**src/rtl/cpu_pkg.sv**
```systemverilog
// Shared definitions for the hardwired control unit: opcodes, state codes and IR field positions.
// Optional MULDIV_EN adds the MD5/MD6 multiply/divide write-back states.
package cpu_pkg;

    localparam logic [4:0] OPC_ADD  = 5'b00011;
    localparam logic [4:0] OPC_SUB  = 5'b00100;
    localparam logic [4:0] OPC_AND  = 5'b00101;
    localparam logic [4:0] OPC_OR   = 5'b00110;
    localparam logic [4:0] OPC_SHR  = 5'b00111;
    localparam logic [4:0] OPC_SHRA = 5'b01000;
    localparam logic [4:0] OPC_SHL  = 5'b01001;
    localparam logic [4:0] OPC_ROR  = 5'b01010;
    localparam logic [4:0] OPC_ROL  = 5'b01011;
    localparam logic [4:0] OPC_MUL  = 5'b01111;
    localparam logic [4:0] OPC_DIV  = 5'b10000;
    localparam logic [4:0] OPC_NEG  = 5'b10001;
    localparam logic [4:0] OPC_NOT  = 5'b10010;
    localparam logic [4:0] OPC_NOP  = 5'b11010;
    localparam logic [4:0] OPC_HALT = 5'b11011;

    localparam int IR_OPC_HI = 31;
    localparam int IR_OPC_LO = 27;
    localparam int IR_RA_HI  = 26;
    localparam int IR_RA_LO  = 23;
    localparam int IR_RB_HI  = 22;
    localparam int IR_RB_LO  = 19;
    localparam int IR_RC_HI  = 18;
    localparam int IR_RC_LO  = 15;

    typedef enum logic [3:0] {
        S_IDLE    = 4'd0,
        S_FETCH0  = 4'd1,
        S_FETCH1  = 4'd2,
        S_FETCH2  = 4'd3,
        S_DECODE  = 4'd4,
        S_EXEC3   = 4'd5,
        S_EXEC4   = 4'd6,
        S_EXEC5   = 4'd7,
        S_UEXEC3  = 4'd8,
        S_HALT    = 4'd9,
        S_ILLEGAL = 4'd10
`ifdef MULDIV_EN
        ,
        S_MD5     = 4'd11,
        S_MD6     = 4'd12
`endif
    } state_t;

    function automatic logic is_binary(input logic [4:0] opc);
        return opc inside {OPC_ADD, OPC_SUB, OPC_AND, OPC_OR, OPC_SHR,
                           OPC_SHRA, OPC_SHL, OPC_ROR, OPC_ROL};
    endfunction

    function automatic logic is_unary(input logic [4:0] opc);
        return opc inside {OPC_NEG, OPC_NOT};
    endfunction

    function automatic logic is_muldiv(input logic [4:0] opc);
        return opc inside {OPC_MUL, OPC_DIV};
    endfunction

endpackage

```
**src/rtl/reg_select_decoder.sv**
```systemverilog
// Register-field decoder: a 4-bit field plus enable becomes a one-hot strobe vector.
// Fields that index past NUM_REGS drive no strobe.
module reg_select_decoder #(
    parameter int NUM_REGS = 16,
    parameter int FIELD_W  = 4
) (
    input  logic [FIELD_W-1:0]  field,
    input  logic                en,
    output logic [NUM_REGS-1:0] onehot
);

    for (genvar i = 0; i < NUM_REGS; i++) begin : g_bit
        assign onehot[i] = en && (int'(field) == i);
    end

endmodule

```
**src/rtl/alu_sequencer.sv**
```systemverilog
// Hardwired Moore control unit: fetch, decode, and register/ALU strobes for ALU instructions.
// Define MULDIV_EN to add mul/div sequencing and the LOin/HIin outputs.
module alu_sequencer
    import cpu_pkg::*;
#(
    parameter int NUM_REGS = 16,
    parameter int OP_W     = 5
) (
    input  logic                Clock,
    input  logic                Reset,
    input  logic                Run,
    input  logic                Mem_ready,
    input  logic [31:0]         IR_data,
    output logic                PCout,
    output logic                MARin,
    output logic                IncPC,
    output logic                PCin,
    output logic                Zin,
    output logic                Zlowout,
    output logic                ZHighout,
    output logic                Read,
    output logic                MDRin,
    output logic                MDRout,
    output logic                IRin,
    output logic                Yin,
`ifdef MULDIV_EN
    output logic                LOin,
    output logic                HIin,
`endif
    output logic [NUM_REGS-1:0] Rout,
    output logic [NUM_REGS-1:0] Rin,
    output logic [OP_W-1:0]     operation,
    output logic                Halted,
    output logic                Illegal
);

    state_t     state_q, state_d;
    logic       pc_done_q, pc_done_d;
    logic [4:0] opc;
    logic [3:0] ra, rb, rc;
    logic [3:0] rout_fld, rin_fld;
    logic       rout_en, rin_en;
    logic       md;
    logic       unused_ir;

    assign opc       = IR_data[IR_OPC_HI:IR_OPC_LO];
    assign ra        = IR_data[IR_RA_HI:IR_RA_LO];
    assign rb        = IR_data[IR_RB_HI:IR_RB_LO];
    assign rc        = IR_data[IR_RC_HI:IR_RC_LO];
    assign unused_ir = ^IR_data[IR_RC_LO-1:0];

`ifdef MULDIV_EN
    assign md = is_muldiv(opc);
`else
    assign md = 1'b0;
`endif

    always_ff @(posedge Clock) begin
        if (Reset) begin
            state_q   <= S_IDLE;
            pc_done_q <= 1'b0;
        end else begin
            state_q   <= state_d;
            pc_done_q <= pc_done_d;
        end
    end

    always_comb begin
        state_d   = state_q;
        // PC is loaded only on the first FETCH1 cycle, however long memory stalls.
        pc_done_d = (state_q == S_FETCH1);
        PCout     = 1'b0;
        MARin     = 1'b0;
        IncPC     = 1'b0;
        PCin      = 1'b0;
        Zin       = 1'b0;
        Zlowout   = 1'b0;
        ZHighout  = 1'b0;
        Read      = 1'b0;
        MDRin     = 1'b0;
        MDRout    = 1'b0;
        IRin      = 1'b0;
        Yin       = 1'b0;
        Halted    = 1'b0;
        Illegal   = 1'b0;
        operation = '0;
        rout_en   = 1'b0;
        rout_fld  = rb;
        rin_en    = 1'b0;
        rin_fld   = ra;
`ifdef MULDIV_EN
        LOin      = 1'b0;
        HIin      = 1'b0;
`endif
        case (state_q)
            S_IDLE: begin
                if (Run) state_d = S_FETCH0;
            end
            S_FETCH0: begin
                PCout   = 1'b1;
                MARin   = 1'b1;
                IncPC   = 1'b1;
                Zin     = 1'b1;
                state_d = S_FETCH1;
            end
            S_FETCH1: begin
                Zlowout = 1'b1;
                PCin    = !pc_done_q;
                Read    = 1'b1;
                MDRin   = 1'b1;
                if (Mem_ready) state_d = S_FETCH2;
            end
            S_FETCH2: begin
                MDRout  = 1'b1;
                IRin    = 1'b1;
                state_d = S_DECODE;
            end
            S_DECODE: begin
                if (is_binary(opc) || md) state_d = S_EXEC3;
                else if (is_unary(opc))   state_d = S_UEXEC3;
                else if (opc == OPC_NOP)  state_d = S_IDLE;
                else if (opc == OPC_HALT) state_d = S_HALT;
                else                      state_d = S_ILLEGAL;
            end
            S_EXEC3: begin
                rout_en  = 1'b1;
                rout_fld = md ? ra : rb;
                Yin      = 1'b1;
                state_d  = S_EXEC4;
            end
            S_EXEC4: begin
                rout_en   = 1'b1;
                rout_fld  = md ? rb : rc;
                Zin       = 1'b1;
                operation = OP_W'(opc);
`ifdef MULDIV_EN
                state_d   = md ? S_MD5 : S_EXEC5;
`else
                state_d   = S_EXEC5;
`endif
            end
            S_UEXEC3: begin
                rout_en   = 1'b1;
                rout_fld  = rb;
                Zin       = 1'b1;
                operation = OP_W'(opc);
                state_d   = S_EXEC5;
            end
            S_EXEC5: begin
                Zlowout = 1'b1;
                rin_en  = 1'b1;
                rin_fld = ra;
                state_d = S_IDLE;
            end
`ifdef MULDIV_EN
            S_MD5: begin
                Zlowout = 1'b1;
                LOin    = 1'b1;
                state_d = S_MD6;
            end
            S_MD6: begin
                ZHighout = 1'b1;
                HIin     = 1'b1;
                state_d  = S_IDLE;
            end
`endif
            S_HALT: begin
                Halted = 1'b1;
            end
            S_ILLEGAL: begin
                Illegal = 1'b1;
                state_d = S_IDLE;
            end
            default: state_d = S_IDLE;
        endcase
    end

    reg_select_decoder #(.NUM_REGS(NUM_REGS), .FIELD_W(4)) u_rout_dec (
        .field  (rout_fld),
        .en     (rout_en),
        .onehot (Rout)
    );

    reg_select_decoder #(.NUM_REGS(NUM_REGS), .FIELD_W(4)) u_rin_dec (
        .field  (rin_fld),
        .en     (rin_en),
        .onehot (Rin)
    );

endmodule

```
**config.mk**
```make
export PLATFORM = ihp-sg13g2
export DESIGN_NAME = alu_sequencer
export DESIGN_NICKNAME = d
export VERILOG_FILES = /design/src/rtl/cpu_pkg.sv /design/src/rtl/reg_select_decoder.sv /design/src/rtl/alu_sequencer.sv
export SDC_FILE = /design/constraint.sdc
export NUM_CORES = 1
export LEC_CHECK = 0
export ABC_AREA = 1
export BUFFER_PORTS_ARGS = -buffer_cell sg13g2_buf_2
export CAP_MARGIN = 10
export CELL_PAD_IN_SITES_DETAIL_PLACEMENT = 2
export CELL_PAD_IN_SITES_GLOBAL_PLACEMENT = 2
export CORE_MARGIN = 24
export CORE_UTILIZATION = 19
export CTS_CLUSTER_DIAMETER = 150
export CTS_CLUSTER_SIZE = 5
export DETAILED_ROUTE_END_ITERATION = 6
export PLACE_DENSITY = 0.93
export SYNTH_ARGS = -nofsm -noshare
export SYNTH_HDL_FRONTEND = slang
export SYNTH_SLANG_ARGS = --single-unit
```
**constraint.sdc**
```tcl
create_clock -name Clock -period 2 [get_ports Clock]
set_clock_uncertainty 0.2 [all_clocks]
set_input_delay 0.4 -clock Clock [delete_from_list [all_inputs] [get_ports Clock]]
set_output_delay 0.4 -clock Clock [all_outputs]
set_load 0.02 [all_outputs]
```
# ---- After elaboration in Yosys (flattened, before gate mapping)
# Index checks and enable logic that the tools add are counted.
# W data, S select, Z words.
dict set report op_classes {
  bitwise 1
  n_mux 20
  reduce_logical 43
  eq_ne 55
}
# cell count
set op_table {}
lappend op_table {{$eq A4 B4 Y1 const B} 19}
lappend op_table {{$eq A4 B3 Y1 const B} 12}
lappend op_table {{$logic_and A1 B1 Y1} 32}
lappend op_table {{$pmux W4 S8} 1}
lappend op_table {{$eq A4 B2 Y1 const B} 6}
lappend op_table {{$mux W4} 6}
lappend op_table {{$eq A5 B3 Y1 const B} 4}
lappend op_table {{$eq A5 B4 Y1 const B} 4}
lappend op_table {{$eq A5 B5 Y1 const B} 4}
lappend op_table {{$eq A4 B1 Y1 const B} 3}
lappend op_table {{$logic_not A4 Y1} 3}
lappend op_table {{$mux W1} 11}
lappend op_table {{$reduce_bool A9 Y1} 1}
lappend op_table {{$reduce_or A3 Y1} 2}
lappend op_table {{$eq A5 B2 Y1 const B} 1}
lappend op_table {{$mux W5} 1}
lappend op_table {{$ne A2 B2 Y1 const B} 2}
lappend op_table {{$reduce_or A2 Y1} 2}
lappend op_table {{$reduce_and A3 Y1} 1}
lappend op_table {{$mux W2} 1}
lappend op_table {{$reduce_bool A2 Y1} 1}
lappend op_table {{$logic_not A1 Y1} 1}
lappend op_table {{$not A1 Y1} 1}
dict set report word_totals {
  wordCells 121
  inputBits 36
  reg_bits 5
}

# ---- Logic depth before layout (Yosys ltp)
# Gate-level depths: netlist of run 1.
dict set report logic_depth {
  word_depth 6
  depth_mapped 9
}

# ---- Hierarchy
# Synthesis of run 1 repeated with hierarchy kept, for this count alone.
dict set report unflattened {
  cells_unflattened 157
  hier_area_um2 1486.0
}
# module cells_per_inst instances area_each_um2
set by_module_without_submodules {}
lappend by_module_without_submodules {alu_sequencer 93 1 1007.0}
lappend by_module_without_submodules {reg_select_decoder 32 2 239.5}

# ---- Worst setup path after synthesis of run 1
# No wires, ideal clock.
dict set report synth_timing {
  kind {register to output}
  start {reg state_q[0]}
  end {out Rout[0]}
  t_arrival_ns 0.952
  t_required_ns 1.400
  path_slack_ns 0.448
  n_path_buf 0
  stages_incl_launch_ff 9
  cell_sequence {dfrbpq_1 inv_2 nor2_1 inv_1 nor2_2 nor2_1 nor2_1 nand2_1 nor2_1}
}
dict set report synth_between {
  elab_chain_cells 4
  word_cells_on_any_way 8
  classes_between {eq/ne: 3; mux: 2; reduce/logical: 3}
}
# element line
set synth_lines {}
lappend synth_lines {{from (decl)} alu_sequencer.sv:37} ;# state_t state_q, state_d;
lappend synth_lines {{from (signal assigned)} alu_sequencer.sv:63} ;# state_q <= state_d;
lappend synth_lines {{$eq A4 B3 Y1 / $eq A4 B4 Y1 (equally long branches)} alu_sequencer.sv:95} ;# case (state_q)
lappend synth_lines {{$mux W4 / $reduce_or A3 Y1 (equally long branches)} n/a}
lappend synth_lines {{$logic_not A4 Y1 / $mux W1 (equally long branches)} {reg_select_decoder.sv:13, alu_sequencer.sv:95}}
lappend synth_lines {{$logic_and A1 B1 Y1 (*)} reg_select_decoder.sv:13} ;# assign onehot[i] = en && (int'(field) == i);
lappend synth_lines {{to (decl)} alu_sequencer.sv:30} ;# output logic [NUM_REGS-1:0] Rout,
# Every way passes the cells marked *; elsewhere a longest branch is shown, timed or not.

# ---- Final worst setup path of run 1
dict set report layout_timing {
  start {reg state_q[1]}
  end {out Rout[2]}
}
dict set report layout_between {
  elab_chain_cells 4
  word_cells_on_any_way 8
  classes_between {eq/ne: 4; mux: 2; reduce/logical: 2}
}
# element line
set layout_lines {}
lappend layout_lines {{$eq A4 B3 Y1 / $eq A4 B4 Y1 (equally long branches)} alu_sequencer.sv:95}
lappend layout_lines {{$mux W4 / $reduce_or A3 Y1 (equally long branches)} n/a}
lappend layout_lines {{$eq A4 B3 Y1 / $mux W1 (equally long branches)} {reg_select_decoder.sv:13, alu_sequencer.sv:95}}
lappend layout_lines {{$logic_and A1 B1 Y1 (*)} reg_select_decoder.sv:13}
# Marks and branches as above.

==> results of run 1 <==
[layer usage]
metal	global-route usage, %	vias to the layer above
Metal5	0	-
Metal4	0.178	0
Metal3	5.97	6
Metal2	11.3	511
Metal1	-	631
[logic make-up after synthesis]
logic type / after synthesis
flops: 5
simple gates: 109
compound gates: 11
other cells: 2
buf+inv: 31
[critical path, cell delays in order, from the launching register on]
cell      delay [ns]
dfrbpq_2        0.21
inv_4           0.04
nor2_2          0.08
nand2_2         0.07
buf_1           0.12
o21ai_1         0.24
nand2_2         0.14
nor2_1          0.09
buf_2           0.11
[state kept, by name, summed over array words and instances, names as in the netlist]
| name | cells |
|---|---|
| pc_done_q | 1 |
| state_q | 4 |
[cells in the mapped netlist, drive strengths merged]
library cell and n:
nor3 20, o21ai 6, dfrbpq 5, inv 23
nor2b 8, buf 8, nand2b 6, nor2 39
tiehi 1, tielo 1, a21oi 5, and2 1
nand3b 1, nand2 27, nand3 7
[cell type report]
type / count / area (µm²)
Timing Repair Buffer: 75 / 673
Clock inverter: 1 / 5.44
Tie cell: 6 / 43.5
Clock buffer: 3 / 43.5
Fill cell: 596 / 5130
Inverter: 23 / 134
Multi-Input combinational cell: 120 / 1030
Sequential cell: 5 / 247
[report_power, final]
group          internal (mW)  switching (mW)
Clock                 0.0561          0.0283
Combinational          0.124           0.226
Sequential             0.177          0.0168
Total                  0.357           0.271
[per-stage QoR]
stage	utilization, %	instance area, µm²	hold WS, ns	TNS (ns)	cells
after floorplan	-	1500	0.200	0	162
after global placement	28.6	2090	0.270	0	227
after detailed placement	28.6	2090	0.292	0	227
after CTS	29.2	2140	0.194	0	231
after global routing	29.8	2180	0.210	-0.00309	233
final	29.8	2180	0.190	0	233
[repair_timing]
action / in CTS / in global routing
setup buffers: 0 / 2
setup endpoints to repair: 0 / 16
gates resized for setup: 0 / 8
[worst min path at each step]
| stage | start | end | slack [ns] | cells past startpoint |
|---|---|---|---|---|
| floorplan | state_q[2]$_SDFFE_PP0P_ | pc_done_q$_SDFF_PP0_ | 0.20 | 3 |
| detailed placement | state_q[1]$_SDFFE_PP0P_ | pc_done_q$_SDFF_PP0_ | 0.29 | 4 |
| global placement | state_q[1]$_SDFFE_PP0P_ | pc_done_q$_SDFF_PP0_ | 0.27 | 4 |
| global route | Reset | state_q[1]$_SDFFE_PP0P_ | 0.21 | 2 |
| finish | Reset | state_q[1]$_SDFFE_PP0P_ | 0.19 | 2 |
| CTS | Reset | state_q[1]$_SDFFE_PP0P_ | 0.19 | 2 |
==> results.json, run 1 <==
{
  "vias": 1148,
  "clkLatencyLatePin_ns": 0.16,
  "slew_headroom_pct": 90.3,
  "yosysTopAreaCellShare_pct": 17.8,
  "synth_area_per_cell_um2": 9.28,
  "pwr_density_cell_nw_per_um2": 288,
  "synth_comb_area_leader": "simple AND/OR/NAND/NOR gates",
  "cts_root_buffer": "buf_4",
  "setup_viol": 0,
  "metal3_length_mm": 2.33,
  "top_layer_used": "Metal4",
  "cp_max_fo": 5,
  "synth_warnings": 1,
  "reg2reg_slack_ns": 0.84,
  "synth-simple-area-share_pct": 62.0,
  "place_ws_ns": 0.198,
  "vias_per_cell": 4.93,
  "critPathArrivalTime_ns": 1.26,
  "syn_to_final_growth_pct": 48.5,
  "finalCritPeriodShare_pct": 92.8,
  "synth_compound_area_share_pct": 6.81,
  "cts.sinks": 5,
  "ys_types": 21,
  "ys_ff_latch": 5,
  "antenna_found_initial": 0,
  "layout_commonest_cell": "buf_2",
  "post-dp-hpwl_mm": 5.33,
  "gp_congestion": 0.530,
  "worst_r2r_endpoint": "state_q[1]$_SDFFE_PP0P_",
  "seq_area_frac_synth_pct": 16.7,
  "syn_area_um2": 1470,
  "reg2reg_depth": 8,
  "start_util_pct": 20.1,
  "max_freq_mhz": 539,
  "pin_count": 87,
  "h-tree-depth": 1,
  "core_area_um2": 7300,
  "p_total_uw": 628,
  "worst_setup_path_end_kind": "output pin",
  "fp-row-count": 22,
  "status": "completed",
  "wl_metal2_mm": 3.48,
  "setup_ws_ns": 0.144,
  "post-synth-top-area-cell": "nor2_1",
  "die_w_um": 136,
  "cts.hold.buffers_added": 0,
  "antennaDiodeCount": 0,
  "clkTransAtPathRegs_ns": 0.03,
  "synth.area.mux_share_pct": 0,
  "synth_cells": 158,
  "hold_viol_final": 0,
  "endpoint": "Rout[2]",
  "fin_nets": 270,
  "drt_iter0_drc": 72,
  "cap_violations": 0,
  "fp.dieH_um": 136,
  "cts_buffers": 3,
  "wl_per_cell_um": 25.2,
  "antenna_left": 0,
  "cts_tree": "done",
  "leakage_nw": 317,
  "nWellTaps": 0,
  "cp-start-kind": "flop",
  "ir_drop_v": 0.00691,
  "finalMaxSlewViolations": 0,
  "detail_route.first_pass.iterations": 4,
  "wl_mm": 5.86,
  "crit_path_start": "state_q[1]$_SDFFE_PP0P_",
  "grt_max_degree": 9,
  "crit_type": "flop to output pin",
  "grt_use_total_pct": 4.20,
  "grt_overflow": 0,
  "dieArea_um2": 18500,
  "worst_ep_required_time_ns": 1.40,
  "synth_xor_area_share_pct": 0,
  "drv_fanout": 0,
  "drc": 0,
  "worst_pin_slew_ns": 0.244,
  "period_needed_ns": 1.86,
  "most-common-layout-cells": "71 x buf_2, 34 x nor2_1, 21 x inv_1",
  "grt_pass1_wl_mm": 8.60,
  "reg2reg_from": "state_q[2]$_SDFFE_PP0P_",
  "numPortBuffers": 70,
  "cts_buffer_depth": 2,
  "wl_metal4_um": 55,
  "hold_class": "primary input to flop",
  "drive_above_1_share_pct": 39.9,
  "synth_area_leaders": "nor2_1 18%, dfrbpq_1 17%, nor3_1 12%, nand2_1 11%, inv_1 7.8%",
  "grt_pass1_vias": 1263
}
No activity file was read; power rests on OpenSTA's default activity.
==> run 2, diff against run 1 <==
ABC_AREA = default   (was 1)
CORE_UTILIZATION = 21   (was 19)
==> run 2 against run 1 <==
Against the previous run:
- cell area is 10% higher
- via count rose by 14%
- non-clock buffer count up 7
- first-iteration DRC count decreased by 11%
- area after synthesis up 12%
- final cell count is 2.6% higher
- global-route usage rose by 0.30 points
- clock-buffer cell count unchanged
- core utilization increased by 2.9 points
- critical path type unchanged
==> results.json, run 2 <==
{
  "nWellTaps": 0,
  "worst_pin_slew_ns": 0.257,
  "synth_warnings": 1,
  "reg2reg_depth": 7,
  "max_freq_mhz": 514,
  "finalCritPeriodShare_pct": 97.3,
  "detail_route.first_pass.iterations": 4,
  "wl_per_cell_um": 28.0,
  "whs_path_depth": 2,
  "grt_pass1_wl_mm": 9.42,
  "gp_congestion": 0.537,
  "cts_buffers": 3,
  "synth_area_leaders": "dfrbpq_1 15%, nor3_1 14%, nor2_1 11%, o21ai_1 5.5%, a21oi_1 5.0%",
  "antennaDiodeCount": 0,
  "crit_type": "flop to output pin",
  "reg2reg_slack_ns": 0.70,
  "grt_max_degree": 9,
  "h-tree-depth": 1,
  "dieArea_um2": 18600,
  "min-delay-start": "Reset",
  "pin_count": 87,
  "cp_max_fo": 6,
  "clkLatencyLatePin_ns": 0.16,
  "most-common-layout-cells": "71 x buf_2, 23 x nor2_1, 23 x nor3_1",
  "antenna_found_initial": 0,
  "pwr_density_cell_nw_per_um2": 162,
  "drive_above_1_share_pct": 36.4,
  "largest_reg_flops": 4,
  "largestRegisters": "state_q (4), pc_done_q (1)",
  "synthMostInstantiatedCell": "nor3_1",
  "hold_viol_final": 0,
  "seq_area_frac_synth_pct": 14.9,
  "grt_overflow": 0,
  "fp-row-count": 22,
  "worst_setup_path_end_kind": "output pin",
  "syn_area_um2": 1650,
  "hold_class": "primary input to flop",
  "ir_drop_v": 0.00267,
  "grt_use_total_pct": 4.50,
  "dpl_cell_area_um2": 2250,
  "rsz0062_at_grt": "yes",
  "ys_types": 27,
  "core_area_um2": 7340,
  "synth_area_per_cell_um2": 10.2,
  "fp.dieH_um": 137,
  "yosysTopAreaCellShare_pct": 14.9,
  "layout_commonest_cell": "buf_2",
  "worst_r2r_endpoint": "state_q[2]$_SDFFE_PP0P_",
  "setup_viol": 0,
  "start_util_pct": 22.4,
  "antenna_left": 0,
  "synth_cells": 162,
  "regMostFlops": "state_q",
  "cts_buffer_depth": 2,
  "drv_fanout": 0,
  "cts.sinks": 5,
  "cts_tree": "done",
  "drt_iter0_drc": 64,
  "worst_ep_required_time_ns": 1.40,
  "post-synth-top-area-cell": "dfrbpq_1",
  "fin_nets": 276,
  "ys_ff_latch": 5,
  "whs_endpoint": "pc_done_q$_SDFF_PP0_",
  "drc": 0,
  "wl_mm": 6.69,
  "ys_top_cells_by_count": "26 x nor3_1, 24 x nor2_1, 11 x buf_1, 11 x inv_1, 10 x o21ai_1",
  "numPortBuffers": 70,
  "vias_per_cell": 5.46,
  "clkTransAtPathRegs_ns": 0.03,
  "synth_ff_type": "dfrbpq_1",
  "die_w_um": 137,
  "cp-start-kind": "flop",
  "leakage_nw": 307,
  "reg2reg_from": "state_q[1]$_SDFFE_PP0P_",
  "status": "completed",
  "slew_headroom_pct": 89.7,
  "grt_pass1_vias": 1387,
  "vias": 1306,
  "syn_to_final_growth_pct": 45.9,
  "setup_ws_ns": 0.0536,
  "cap_violations": 0,
  "period_needed_ns": 1.95,
  "critPathArrivalTime_ns": 1.35,
  "cts_root_buffer": "buf_4",
  "post-dp-hpwl_mm": 5.64,
  "place_ws_ns": 0.130,
  "finalMaxSlewViolations": 0,
  "post-route-cell-area_um2": 2400
}
run 2: how the worst max path moves through the flow:
stage                                  startpoint  endpoint  slack [ns]  cells after the start
final                     state_q[0]$_SDFFE_PP0P_   Rout[1]        0.05                      6
after global routing      state_q[1]$_SDFFE_PP0P_  Rout[10]       -0.06                      7
after CTS                 state_q[0]$_SDFFE_PP0P_   Rout[5]        0.02                      6
after detailed placement  state_q[3]$_SDFFE_PP0P_   Rout[5]        0.13                      6
after global placement    state_q[3]$_SDFFE_PP0P_   Rout[3]        0.16                      6
after floorplan           state_q[0]$_SDFFE_PP0P_  Rout[12]        0.30                      6
run 2: per-layer routing:
layer,track usage (%),part of all wire (%),routed length [µm],vias to the layer above
Metal2,12.2,58,3870,599
Metal5,0,0,0,-
Metal4,0,0.27,18,0
Metal1,-,-,-,700
Metal3,6.50,42,2810,7
run 2: final cells by class:
class                      count  area (µm²)
clock buffer                   3        43.5
clock inverter                 1        5.44
fill                         580        4940
inverter                      11        59.9
multi-input combinational    131        1260
sequential                     5         247
tie                            6        43.5
timing repair buffer          82         738
run 2: critical path: stages, from the launching register on:
cell and delay [ns]:
dfrbpq_1 0.21, nand2b_2 0.15, or2_2 0.18, mux2_2 0.19, or2_1 0.18, nor3_1 0.14
buf_2 0.14
run 2: logic make-up after synthesis:
| logic type | count (synthesis) | share of synthesized area (%) |
|---|---|---|
| other | 2 | 0.882 |
| flip-flops | 5 | 14.9 |
| XOR/XNOR | 2 | 1.76 |
| multiplexers | 2 | 2.32 |
| AO/OA/AOI/OAI | 29 | 18.2 |
| AND/OR/NAND/NOR | 98 | 52.0 |
| buffers and inverters | 24 | 9.92 |
run 2: per-stage QoR:
| stage | hold WS, ns | std cells | util [%] | TNS, ns | power (mW) |
|---|---|---|---|---|---|
| 2_1_floorplan | 0.196 | 166 | - | 0 | 0.243 |
| 3_5_place_dp | 0.258 | 229 | 30.6 | 0 | 0.301 |
| 6_report | 0.194 | 239 | 32.7 | 0 | 0.389 |
| 5_1_grt | 0.202 | 239 | 32.7 | -0.392 | 0.412 |
| 4_1_cts | 0.199 | 234 | 31.4 | 0 | 0.386 |
| 3_3_place_gp | 0.248 | 229 | 30.6 | 0 | 0.296 |
run 2: power breakdown:
group          internal [mW]  switching [mW]
registers              0.146         0.00429
logic                 0.0603          0.0952
clock network         0.0561          0.0271
total                  0.262           0.127
run 2: repair_timing:
item,in CTS,in global routing
resized for setup,1,8
setup buffers,1,5
hold buffers,0,0
setup endpoints to repair,8,16
pin swaps,0,4
==> run 3, diff against run 2 <==
CORE_UTILIZATION = 18   (was 21)
PLACE_DENSITY = 0.86   (was 0.93)
clock period = 1.7 ns   (was 2 ns; I/O delays follow)
==> run 3 against run 2 <==
Against the previous run:
- flip-flop and latch count unchanged
- worst hold slack got worse by 0.064 ns
- cell area increased by 11%
- the run now ends with negative setup slack unresolved
- highest routed layer unchanged
==> results.json, run 3 (synthesis gave the netlist of run 2 again) <==
{
  "status": "complete, but fails checks",
  "failed_checks": "negative setup slack",
  "cts.sinks": 5,
  "ir_drop_v": 0.00133,
  "cts_tree": "done",
  "gp_congestion": 0.534,
  "switching_share_pct": 32.5,
  "cpMaxStageDelayCell": "dfrbpq_2",
  "drt_iter0_drc": 65,
  "cts_root_buffer": "buf_4",
  "fp.dieH_um": 144,
  "p_int_uw": 323,
  "pin_count": 87,
  "cp_max_fo": 5,
  "drc": 0,
  "fp-row-count": 24,
  "min-delay-start": "Reset",
  "leakage_nw": 379,
  "drv_fanout": 0,
  "wl_metal2_mm": 4.12,
  "grt_overflow": 0,
  "grt_pass1_wl_mm": 9.91,
  "seq_power_share_pct": 36.9,
  "setup_viol": 9,
  "finalMaxSlewViolations": 0,
  "largest_reg_flops": 4,
  "largestRegisters": "state_q (4), pc_done_q (1)",
  "critPathArrivalTime_ns": 1.20,
  "cpMostUsedCell": "or2_2",
  "post-dp-hpwl_mm": 5.77,
  "crit_path_start": "state_q[3]$_SDFFE_PP0P_",
  "layout_commonest_cell": "buf_2",
  "cts_buffers": 3,
  "drive_above_1_share_pct": 45.2,
  "pwr_density_cell_nw_per_um2": 180,
  "antennaDiodeCount": 0,
  "clkPwrFrac_pct": 20.1,
  "hold_class": "primary input to flop",
  "vias": 1352,
  "most-common-layout-cells": "75 x buf_2, 21 x nor2_1, 15 x buf_1",
  "cp_slowest_stage_delay_ns": 0.19,
  "regMostFlops": "state_q",
  "slew_headroom_pct": 91.1,
  "antenna_found_initial": 0,
  "wl_metal4_um": 78,
  "max_freq_mhz": 573,
  "clkTransAtPathRegs_ns": 0.03,
  "period_needed_ns": 1.74,
  "rsz0062_at_grt": "yes",
  "cts.hold.buffers_added": 0,
  "grt_pass1_vias": 1489,
  "die_w_um": 144,
  "crit_type": "flop to output pin",
  "p_comb_share_pct": 43.0,
  "cp-start-kind": "flop",
  "wl_mm": 7.05,
  "power_switching_uw": 156,
  "cp_cell_sequence": "nand2b_2, or2_2, mux2_2, or2_2, nor3_2, buf_2",
  "worst_pin_slew_ns": 0.223,
  "path_buf_inv": 1,
  "numPortBuffers": 70,
  "placed_cells": 236,
  "wl_per_cell_um": 28.0,
  "fin_nets": 289,
  "p_total_uw": 479,
  "detail_route.first_pass.iterations": 4,
  "start_util_pct": 19.0,
  "grt_max_degree": 9,
  "grt_use_total_pct": 4.30,
  "worst_setup_path_end_kind": "output pin",
  "worst_ep_required_time_ns": 1.16,
  "h-tree-depth": 1,
  "nWellTaps": 0,
  "reg2reg_from": "state_q[3]$_SDFFE_PP0P_",
  "setup_ws_ns": -0.0441,
  "syn_to_final_growth_pct": 61.7,
  "cts_buffer_depth": 2,
  "clkLatencyLatePin_ns": 0.16,
  "vias_per_cell": 5.37,
  "hold_viol_final": 0,
  "dieArea_um2": 20600,
  "antenna_left": 0,
  "core_area_um2": 8670,
  "crit_family": "simple AND/OR/NAND/NOR gates",
  "layoutNonFillerInstCount": 252,
  "metal3_length_mm": 2.86,
  "cap_violations": 0,
  "finalCritPeriodShare_pct": 103
}
-- run 3: power groups by stage --
stage	sequential [mW]	combinational [mW]	clock (mW)
3_5_place_dp	0.176	0.186	0
2_1_floorplan	0.176	0.110	0
3_3_place_gp	0.175	0.178	0
5_1_grt	0.177	0.227	0.106
4_1_cts	0.175	0.194	0.0978
6_report	0.177	0.206	0.0962
-- run 3: area by class of cell --
class / instances / area, µm²
Fill cell: 663 / 6000
Tie cell: 6 / 43.5
Clock buffer: 3 / 43.5
Clock inverter: 1 / 5.44
Sequential cell: 5 / 250
Inverter: 11 / 59.9
Timing Repair Buffer: 95 / 880
Multi-Input combinational cell: 131 / 1380
-- run 3: worst paths after layout --
| kind | to | slack, ns | cells past startpoint |
|---|---|---|---|
| worst max-delay path | Rout[0] | -0.04 | 6 |
| worst min-delay path | state_q[3]$_SDFFE_PP0P_ | 0.13 | 2 |
| worst max register to register | state_q[2]$_SDFFE_PP0P_ | 0.41 | 6 |
| worst min register to register | state_q[1]$_SDFFE_PP0P_ | 0.22 | 2 |
-- run 3: metrics by stage --
stage,util (%),area [µm²],TNS [ns],setup WS [ns],hold WS (ns)
3_5_place_dp,26.5,2300,0,0.0179,0.213
6_report,30.7,2660,-0.159,-0.0441,0.129
3_3_place_gp,26.5,2300,0,0.0605,0.195
5_1_grt,30.7,2660,-2.41,-0.120,0.135
4_1_cts,28.7,2490,-0.125,-0.0230,0.132
2_1_floorplan,-,1670,0,0.0594,0.193
-- run 3: layer usage --
metal / part of all wire [%] / vias to the layer above / GRT usage [%]
Metal2: 58 / 604 / 11.5
Metal3: 40 / 19 / 6.30
Metal1: - / 729 / -
Metal5: 0 / - / 0
Metal4: 1.1 / 0 / 0
-- run 3: what timing repair did --
action,in CTS,in global routing
pin swaps,9,7
resized for setup,17,23
setup endpoints to repair,34,41
setup buffers,7,5
